$ cat src/rtl/sample_packer.sv
// sample_packer: packs SAMPLE_W-bit acquisition samples into LINE_W-bit lines and
// writes completed lines into an input-buffer FIFO through a one-entry pending register.
//
// Ports:
//   clk, reset_n          clock, asynchronous active-low reset
//   start, stop           one-cycle pulses: arm a capture / end it early
//   capture_len           lines to capture (0 = unlimited), sampled on start
//   s_valid, s_data       sample stream
//   ib_full               input-buffer full flag
//   ib_we, ib_din         registered input-buffer write port
//   busy, done            status: not idle / one-cycle completion pulse
//   line_cnt              lines written in the current capture
//   overflow_cnt          lines dropped in the current capture (saturating)
module sample_packer #(
  parameter int unsigned         SAMPLE_W = 16,
  parameter int unsigned         LINE_W   = 256,
  parameter logic [SAMPLE_W-1:0] PAD      = '0
) (
  input  logic                clk,
  input  logic                reset_n,
  input  logic                start,
  input  logic                stop,
  input  logic [23:0]         capture_len,
  input  logic                s_valid,
  input  logic [SAMPLE_W-1:0] s_data,
  input  logic                ib_full,
  output logic                ib_we,
  output logic [LINE_W-1:0]   ib_din,
  output logic                busy,
  output logic                done,
  output logic [23:0]         line_cnt,
  output logic [15:0]         overflow_cnt
);

  localparam int unsigned    Slots   = LINE_W / SAMPLE_W;
  localparam int unsigned    IdxW    = (Slots > 1) ? $clog2(Slots) : 1;
  localparam logic [IdxW-1:0] LastIdx = IdxW'(Slots - 1);

  typedef enum logic [2:0] {
    StIdle,
    StCapture,
    StFlush,
    StDrain,
    StDone
  } state_e;

  state_e              state_q;
  logic [IdxW-1:0]     idx_q;
  logic [LINE_W-1:0]   line_q;
  logic [LINE_W-1:0]   pend_q;
  logic                pend_valid_q;
  logic [23:0]         len_q;
  logic [23:0]         pkt_cnt_q;

  logic                take;
  logic                complete;
  logic                drain;
  logic                pend_free;
  logic                len_hit;
  logic [LINE_W-1:0]   line_ins;
  logic [LINE_W-1:0]   line_pad;
  logic [15:0]         ovf_inc;

  assign busy = (state_q != StIdle);

  always_comb begin
    take      = (state_q == StCapture) && s_valid;
    complete  = take && (idx_q == LastIdx);
    drain     = pend_valid_q && !ib_full;
    // The pending register can accept a line if empty or being emptied this cycle.
    pend_free = !pend_valid_q || drain;
    len_hit   = (len_q != 24'd0) && ((pkt_cnt_q + 24'd1) == len_q);
    ovf_inc   = (overflow_cnt == 16'hFFFF) ? overflow_cnt : overflow_cnt + 16'd1;
    line_ins  = line_q;
    line_pad  = line_q;
    for (int i = 0; i < Slots; i++) begin
      if (IdxW'(i) == idx_q) line_ins[i*SAMPLE_W +: SAMPLE_W] = s_data;
      if (IdxW'(i) >= idx_q) line_pad[i*SAMPLE_W +: SAMPLE_W] = PAD;
    end
  end

  always_ff @(posedge clk or negedge reset_n) begin
    if (!reset_n) begin
      state_q      <= StIdle;
      idx_q        <= '0;
      line_q       <= '0;
      pend_q       <= '0;
      pend_valid_q <= 1'b0;
      len_q        <= '0;
      pkt_cnt_q    <= '0;
      ib_we        <= 1'b0;
      ib_din       <= '0;
      done         <= 1'b0;
      line_cnt     <= '0;
      overflow_cnt <= '0;
    end else begin
      ib_we <= 1'b0;
      done  <= 1'b0;

      if (drain) begin
        ib_we        <= 1'b1;
        ib_din       <= pend_q;
        pend_valid_q <= 1'b0;
        line_cnt     <= line_cnt + 24'd1;
      end

      unique case (state_q)
        StIdle: begin
          if (start) begin
            len_q        <= capture_len;
            idx_q        <= '0;
            line_cnt     <= '0;
            overflow_cnt <= '0;
            pkt_cnt_q    <= '0;
            state_q      <= StCapture;
          end
        end

        StCapture: begin
          if (take) begin
            line_q <= line_ins;
            idx_q  <= complete ? '0 : idx_q + IdxW'(1);
          end
          if (complete) begin
            pkt_cnt_q <= pkt_cnt_q + 24'd1;
            if (pend_free) begin
              pend_q       <= line_ins;
              pend_valid_q <= 1'b1;
            end else begin
              overflow_cnt <= ovf_inc;
            end
            if (stop || len_hit) state_q <= StDrain;
          end else if (stop) begin
            // A sample taken alongside stop still counts toward the partial line.
            state_q <= (take || idx_q != '0) ? StFlush : StDrain;
          end
        end

        StFlush: begin
          if (pend_free) begin
            pend_q       <= line_pad;
            pend_valid_q <= 1'b1;
            idx_q        <= '0;
            state_q      <= StDrain;
          end
        end

        StDrain: begin
          // Any write issued from the last pending line is on the bus this cycle.
          if (!pend_valid_q) begin
            done    <= 1'b1;
            state_q <= StDone;
          end
        end

        StDone: begin
          state_q <= StIdle;
        end

        default: state_q <= StIdle;
      endcase
    end
  end

endmodule

$ cat config.mk
export PLATFORM = ihp-sg13g2
export DESIGN_NAME = sample_packer
export DESIGN_NICKNAME = d
export VERILOG_FILES = /design/src/rtl/sample_packer.sv
export SDC_FILE = /design/constraint.sdc
export NUM_CORES = 2
export LEC_CHECK = 0
export ABC_CLOCK_PERIOD_IN_PS = 1800
export BUFFER_PORTS_ARGS = -buffer_cell sg13g2_buf_2
export CAP_MARGIN = 10
export CORE_MARGIN = 20
export CORE_UTILIZATION = 40
export DETAILED_ROUTE_END_ITERATION = 6
export PLACE_DENSITY = 0.6
export SLEW_MARGIN = 0
export SYNTH_ARGS = -nofsm -noshare
export SYNTH_HDL_FRONTEND = slang
export SYNTH_SLANG_ARGS = --single-unit
$ cat constraint.sdc
create_clock -name clk -period 1.8 [get_ports clk]
set_input_delay 0.18 -clock clk [delete_from_list [all_inputs] [get_ports clk]]
set_output_delay 0.18 -clock clk [all_outputs]
set_load 0.005 [all_outputs]
# After elaboration in Yosys (flattened, before gate mapping)
# Cells that the tools add are included.
word_totals:
  regBits: 866
  elab_cells: 152
  out_inout_bits: 299
op_classes:
  mux: 66
  n_lt_le_gt_ge: 15
  add_sub_neg: 4
  reduce_logical: 24
  eq_ne: 31
ops:
  columns: ["op", "count"]
  rows:
  - ["2-to-1 mux 256 bit", 3]
  - ["2-to-1 mux 16 bit", 35]
  - ["one-hot mux 256 bit (2 select lines)", 1]
  - ["2-to-1 mux 24 bit", 5]
  - ["adder 24 x 1 -> 24 bit (second input constant)", 2]
  - ["one-hot mux 24 bit (2 select lines)", 1]
  - ["equality test 4 bit (first input constant)", 8]
  - ["one-hot mux 16 bit (2 select lines)", 1]
  - [">= comparator 4 bit (first input constant)", 7]
  - ["equality test 24 bit", 1]
  - ["nonzero test 24 bit", 1]
  - ["2-to-1 mux 3 bit", 6]
  - ["adder 16 x 1 -> 16 bit (second input constant)", 1]
  - ["equality test 16 bit (second input constant)", 1]
  - ["equality test 3 x 4 -> 1 bit (first input constant)", 4]
  - [">= comparator 3 x 4 -> 1 bit (first input constant)", 4]
  - ["2-to-1 mux 4 bit", 4]
  - ["!= test 2 bit (second input constant)", 8]
  - ["one-hot mux 3 bit (4 select lines)", 1]
  - ["one-hot mux 4 bit (3 select lines)", 1]
  - ["AND reduction 5 bit", 2]
  - ["equality test 2 x 4 -> 1 bit (first input constant)", 2]
  - [">= comparator 1 x 4 -> 1 bit (first input constant)", 2]
  - [">= comparator 2 x 4 -> 1 bit (first input constant)", 2]
  - ["20 further kinds", 37]

# Depth between registers and ports, before layout
logic_depth:
  depth_word: 7
  ltp_mapped: 14

# Least setup slack after synthesis
# OpenSTA, ideal clock, no wires.
synth_timing:
  path_kind: "register -> register"
  start: "register pkt_cnt_q[13]"
  end: "register state_q[1]"
  path_slack_ns: 0.276
  synth_period_minus_slack_ns: 1.524
  path_stages_with_launch: 12
  n_path_buf: 4
  arrival_time_ns: 1.394
  t_required_ns: 1.671
  path_cell_list: "dfrbpq_1 -> buf_2 -> and4_1 -> buf_2 -> nand4_1 -> buf_2 -> nor4_1 -> buf_4 -> mux2_1 -> and4_1 -> or3_1 -> o21ai_1"
synth_between:
  elab_chain_cells: 6
synth_lines:
  columns: ["element", "line", "rtl"]
  rows:
  - ["start: declaration", "53", "logic [23:0] pkt_cnt_q;"]
  - ["start signal: assignment", "125", "pkt_cnt_q <= pkt_cnt_q + 24'd1;"]
  - ["adder 24 x 1 -> 24 bit", "72", "len_hit = (len_q != 24'd0) && ((pkt_cnt_q + 24'd1) == len_q);"]
  - ["equality test 24 bit", "72", null]
  - ["logical AND 1 bit", "72", null]
  - ["logical OR 1 bit", "132", "if (stop || len_hit) state_q <= StDrain;"]
  - ["!= test 3 x 2 -> 1 bit (no source line)", null, null]
  - ["AND reduction 5 bit (no source line)", null, null]
  - ["end signal: assignment", "84", "state_q <= StIdle;"]
  - ["end signal: assignment", "132", null]
  - ["end signal: assignment", "135", "state_q <= (take || idx_q != '0) ? StFlush : StDrain;"]
  - ["end: declaration", "47", "state_e state_q;"]
# No other way between the ends.
# A chain may end at the register's enable or synchronous reset.

# Worst setup path in the final report
layout_timing:
  start: "register state_q[2]"
  end: "register pend_q[237]"
layout_between:
  elab_chain_cells: 5
  elab_cells_between_ends: 10
layout_lines:
  columns: ["element", "line", "rtl"]
  rows:
  - ["start signal: assignment", "84", null]
  - ["start signal: assignment", "115", "state_q <= StCapture;"]
  - ["start signal: assignment", "132", null]
  - ["equality test 3 x 1 -> 1 bit", "67, 107", null]
  - ["logical AND 1 bit", "67", "take = (state_q == StCapture) && s_valid;"]
  - ["logical AND 1 bit", "68", "complete = take && (idx_q == LastIdx);"]
  - ["!= test 2 bit (no source line)", null, null]
  - ["AND reduction 4 bit (no source line)", null, null]
  - ["end signal: assignment", "127", "pend_q <= line_ins;"]
  - ["end signal: assignment", "141", "pend_q <= line_pad;"]
  - ["end: declaration", "50", "logic [LINE_W-1:0] pend_q;"]
# Several ways; a longest one is shown, not always the timed one.

==> flow_summary_export.csv <==
group,metric,value,unit
worst_setup_path,startpoint_type,"flop",
clock_network,htree_levels,4,
timing,fmax,0.600,GHz
global_routing,grt_max_degree,17,
drt,drtIter0Drc,1065,
worst_setup_path,crit_type,"flop to flop",
drt,wl_metal2,73.6,mm
logic_synthesis,synthFlopType,"dfrbpq_1",
final_layout,finalNetCount,3874,
logic_synthesis,yosys.area.top_type,"dfrbpq_1",
floorplanning,die_x,449,um
placement,dp_hpwl,111,mm
worst_setup_path,endpoint,"pend_q[237]",
logic_synthesis,ys_seq_elements,850,
timing,setup_ws,0.133,ns
timing,hold_viol_final,0,
timing,rsz0062_at_grt,"false",
run_status,violations,"max-fanout violations",
power,power_density,722,nW/um2
drt,metal3_length,66.8,mm
timing,clock_skew,0.0186,ns
drt,drc,0,
global_routing,antenna_found_initial,0,
drt,num_vias,24700,
worst_setup_path,crit_start,"state_q[2]",
drt,dr.pass1.iters,5,
power,p_leak,6020,nW
drt,avgViaCountPerCell,6.44,
logic_synthesis,syn_inst,3101,
hold_path,min_from,"s_data[5]",
logic_synthesis,ys_types,37,
final_layout,antenna_cells,0,
hold_path,min_path_type,"input pin to flop",
placement,postPlaceCellArea,71400,um2
floorplanning,rows,107,
worst_setup_path,worstPathRequired,2.03,ns
clock_network,tritoncts,"built",
worst_setup_path,crit_arrival,1.90,ns
floorplanning,start_util,0.404,
logic_synthesis,syn-num-nets,3147,
drt,wl,142,mm
final_layout,fill_cells,9123,
global_routing,grt_remaining_overflow,0,
worst_setup_path,cp_max_fo,8,
logic_synthesis,avgSynthCellArea,21.5,um2
placement,place_ws,0.0706,ns
global_routing,grt_pass1_wl,208,mm
timing,max_slew_margin,0.801,
worst_setup_path,reg2regPathDepth,7,
worst_setup_path,rrSetupSlack,0.13,ns
clock_network,cts_root_buf,"buf_16",
final_layout,areaGrowthSynthToFinish,16.5,%
placement,gp_congestion,0.523,
timing,drv_fanout,1,
worst_setup_path,regToRegEndpoint,"pend_q[237]",
timing,period_share,0.926,
logic_synthesis,synth_area,66700,um2
worst_setup_path,cp-end-kind,"flop",
clock_network,clock_sinks,850,
worst_setup_path,reg2reg_from,"state_q[2]",
drt,routed-wl-metal4,1.69,mm
logic_synthesis,synth_area_leaders,"dfrbpq_1 62%, mux2_1 14%, o21ai_1 4.7%, a22oi_1 3.7%, nand2_1 3.4%",
final_layout,utilization,0.471,
timing,setup_viol,0,
logic_synthesis,synth.most_common_cell,"dfrbpq_1",
final_layout,postLayoutCellArea,77800,um2
drt,drtAntennaViolNets,0,
clock_network,clock_latency,0.36,ns
floorplanning,core_area,165000,um2
timing,worst_slew_pin_slew,0.500,ns
clock_network,path_clk_slew,0.03,ns
drt,wl_per_cell,37.1,um
hold_path,whs_path_depth,2,
clock_network,numCtsBuffers,124,
logic_synthesis,yosys_warnings,1,
flow_run,drv_cap,0,
floorplanning,io_pins,345,
floorplanning,die_h,449,um
placement,io_buffers,344,
logic_synthesis,ys_seq_area_frac,0.624,
timing,slew_violations,0,
floorplanning,dieArea,201000,um2
global_routing,grt_pass1_vias,26500,
power,peakVddDrop,16.3,mV
final_layout,layout-drive-gt1-share,0.156,
run_status,outcome,"finished with violations",
floorplanning,taps,0,
logic_synthesis,yosys-top-cells-count,"850 x dfrbpq_1, 508 x mux2_1, 349 x o21ai_1",
timing,fin_crit,1.67,ns
logic_synthesis,yosysTopAreaCellShare,0.624,
timing,tns,0,ns
global_routing,grt_use_total,0.0896,
clock_network,clock_path_buffers,3,
==> registers in the layout (all words and copies together) (netlist names) <==
register / cells
pkt_cnt_q: 24
len_q: 24
line_q: 240
idx_q: 4
ib_din: 256
done: 1
state_q: 3
pend_q: 256
line_cnt: 24
pend_valid_q: 1
ib_we: 1
overflow_cnt: 16
==> per-layer routing <==
metal,vias to the layer above,GRT usage,part of all wire
Metal5,-,0,0
Metal3,231,0.153,0.47
Metal4,0,0.000309,0.012
Metal1,13000,-,-
Metal2,11500,0.210,0.52
==> timing repair <==
item                       CTS  global route
hold endpoints to repair    24             0
gates resized for setup      0            10
setup endpoints to repair    0            42
setup buffers                0             2
hold buffers                24             0
==> power breakdown <==
part	internal [mW]	switching [mW]
logic	4.01	4.84
clock network	10.5	5.50
registers	30.0	1.34
total	44.5	11.7
==> worst max-delay path: stages (launching register included) <==
cell      delay [ns]
dfrbpq_1        0.21
nand2b_2        0.15
nor2_2          0.17
buf_1           0.24
a21oi_1         0.34
buf_2           0.21
a22oi_1         0.15
o21ai_1         0.08
==> cells by family after synthesis <==
group	count (synthesis)	synth area share
muxes	509	0.139
xor gates and xnor gates	44	0.00957
and+or+nand+nor	629	0.0781
DFF	850	0.624
AOI/OAI and AO/OA	654	0.0956
buffers and inverters	415	0.0542
==> per-stage QoR <==
step / std cells / total power, mW / hold WS, ns
finish: 3832 / 56.2 / 0.102
global route: 3832 / 58.2 / 0.0147
CTS: 3830 / 56.4 / 0.0219
detailed placement: 3676 / 40.5 / 0.276
global placement: 3675 / 40.3 / 0.272
floorplan: 3101 / 36.9 / 0.262
==> final cells by class <==
| class | count | area (um2) | share of cell area |
|---|---|---|---|
| sequential | 850 | 41600 | 0.535 |
| multi-input combinational | 1836 | 21500 | 0.277 |
| timing repair buffer | 958 | 8380 | 0.108 |
| clock buffer | 130 | 5900 | 0.0758 |
| inverter | 58 | 328 | 0.00422 |
==> cells in the final DEF, fill, tap and decap left out, types with 66 or more instances in the layout <==
cell type,count
o21ai_1,349
nor2_1,104
mux2_1,508
nand2_1,308
a21oi_1,66
buf_16,130
buf_1,490
a22oi_1,229
buf_2,404
dfrbpq_1,850
==> worst min path at each step <==
| stage | endpoint | slack (ns) |
|---|---|---|
| final | line_q[197] | 0.10 |
| after global routing | line_q[53] | 0.01 |
| after CTS | line_q[197] | 0.02 |
| after detailed placement | pend_q[0] | 0.28 |
| after global placement | pend_q[48] | 0.27 |
| after floorplan | pend_q[0] | 0.26 |
No activity file was read; power rests on OpenSTA's default activity.
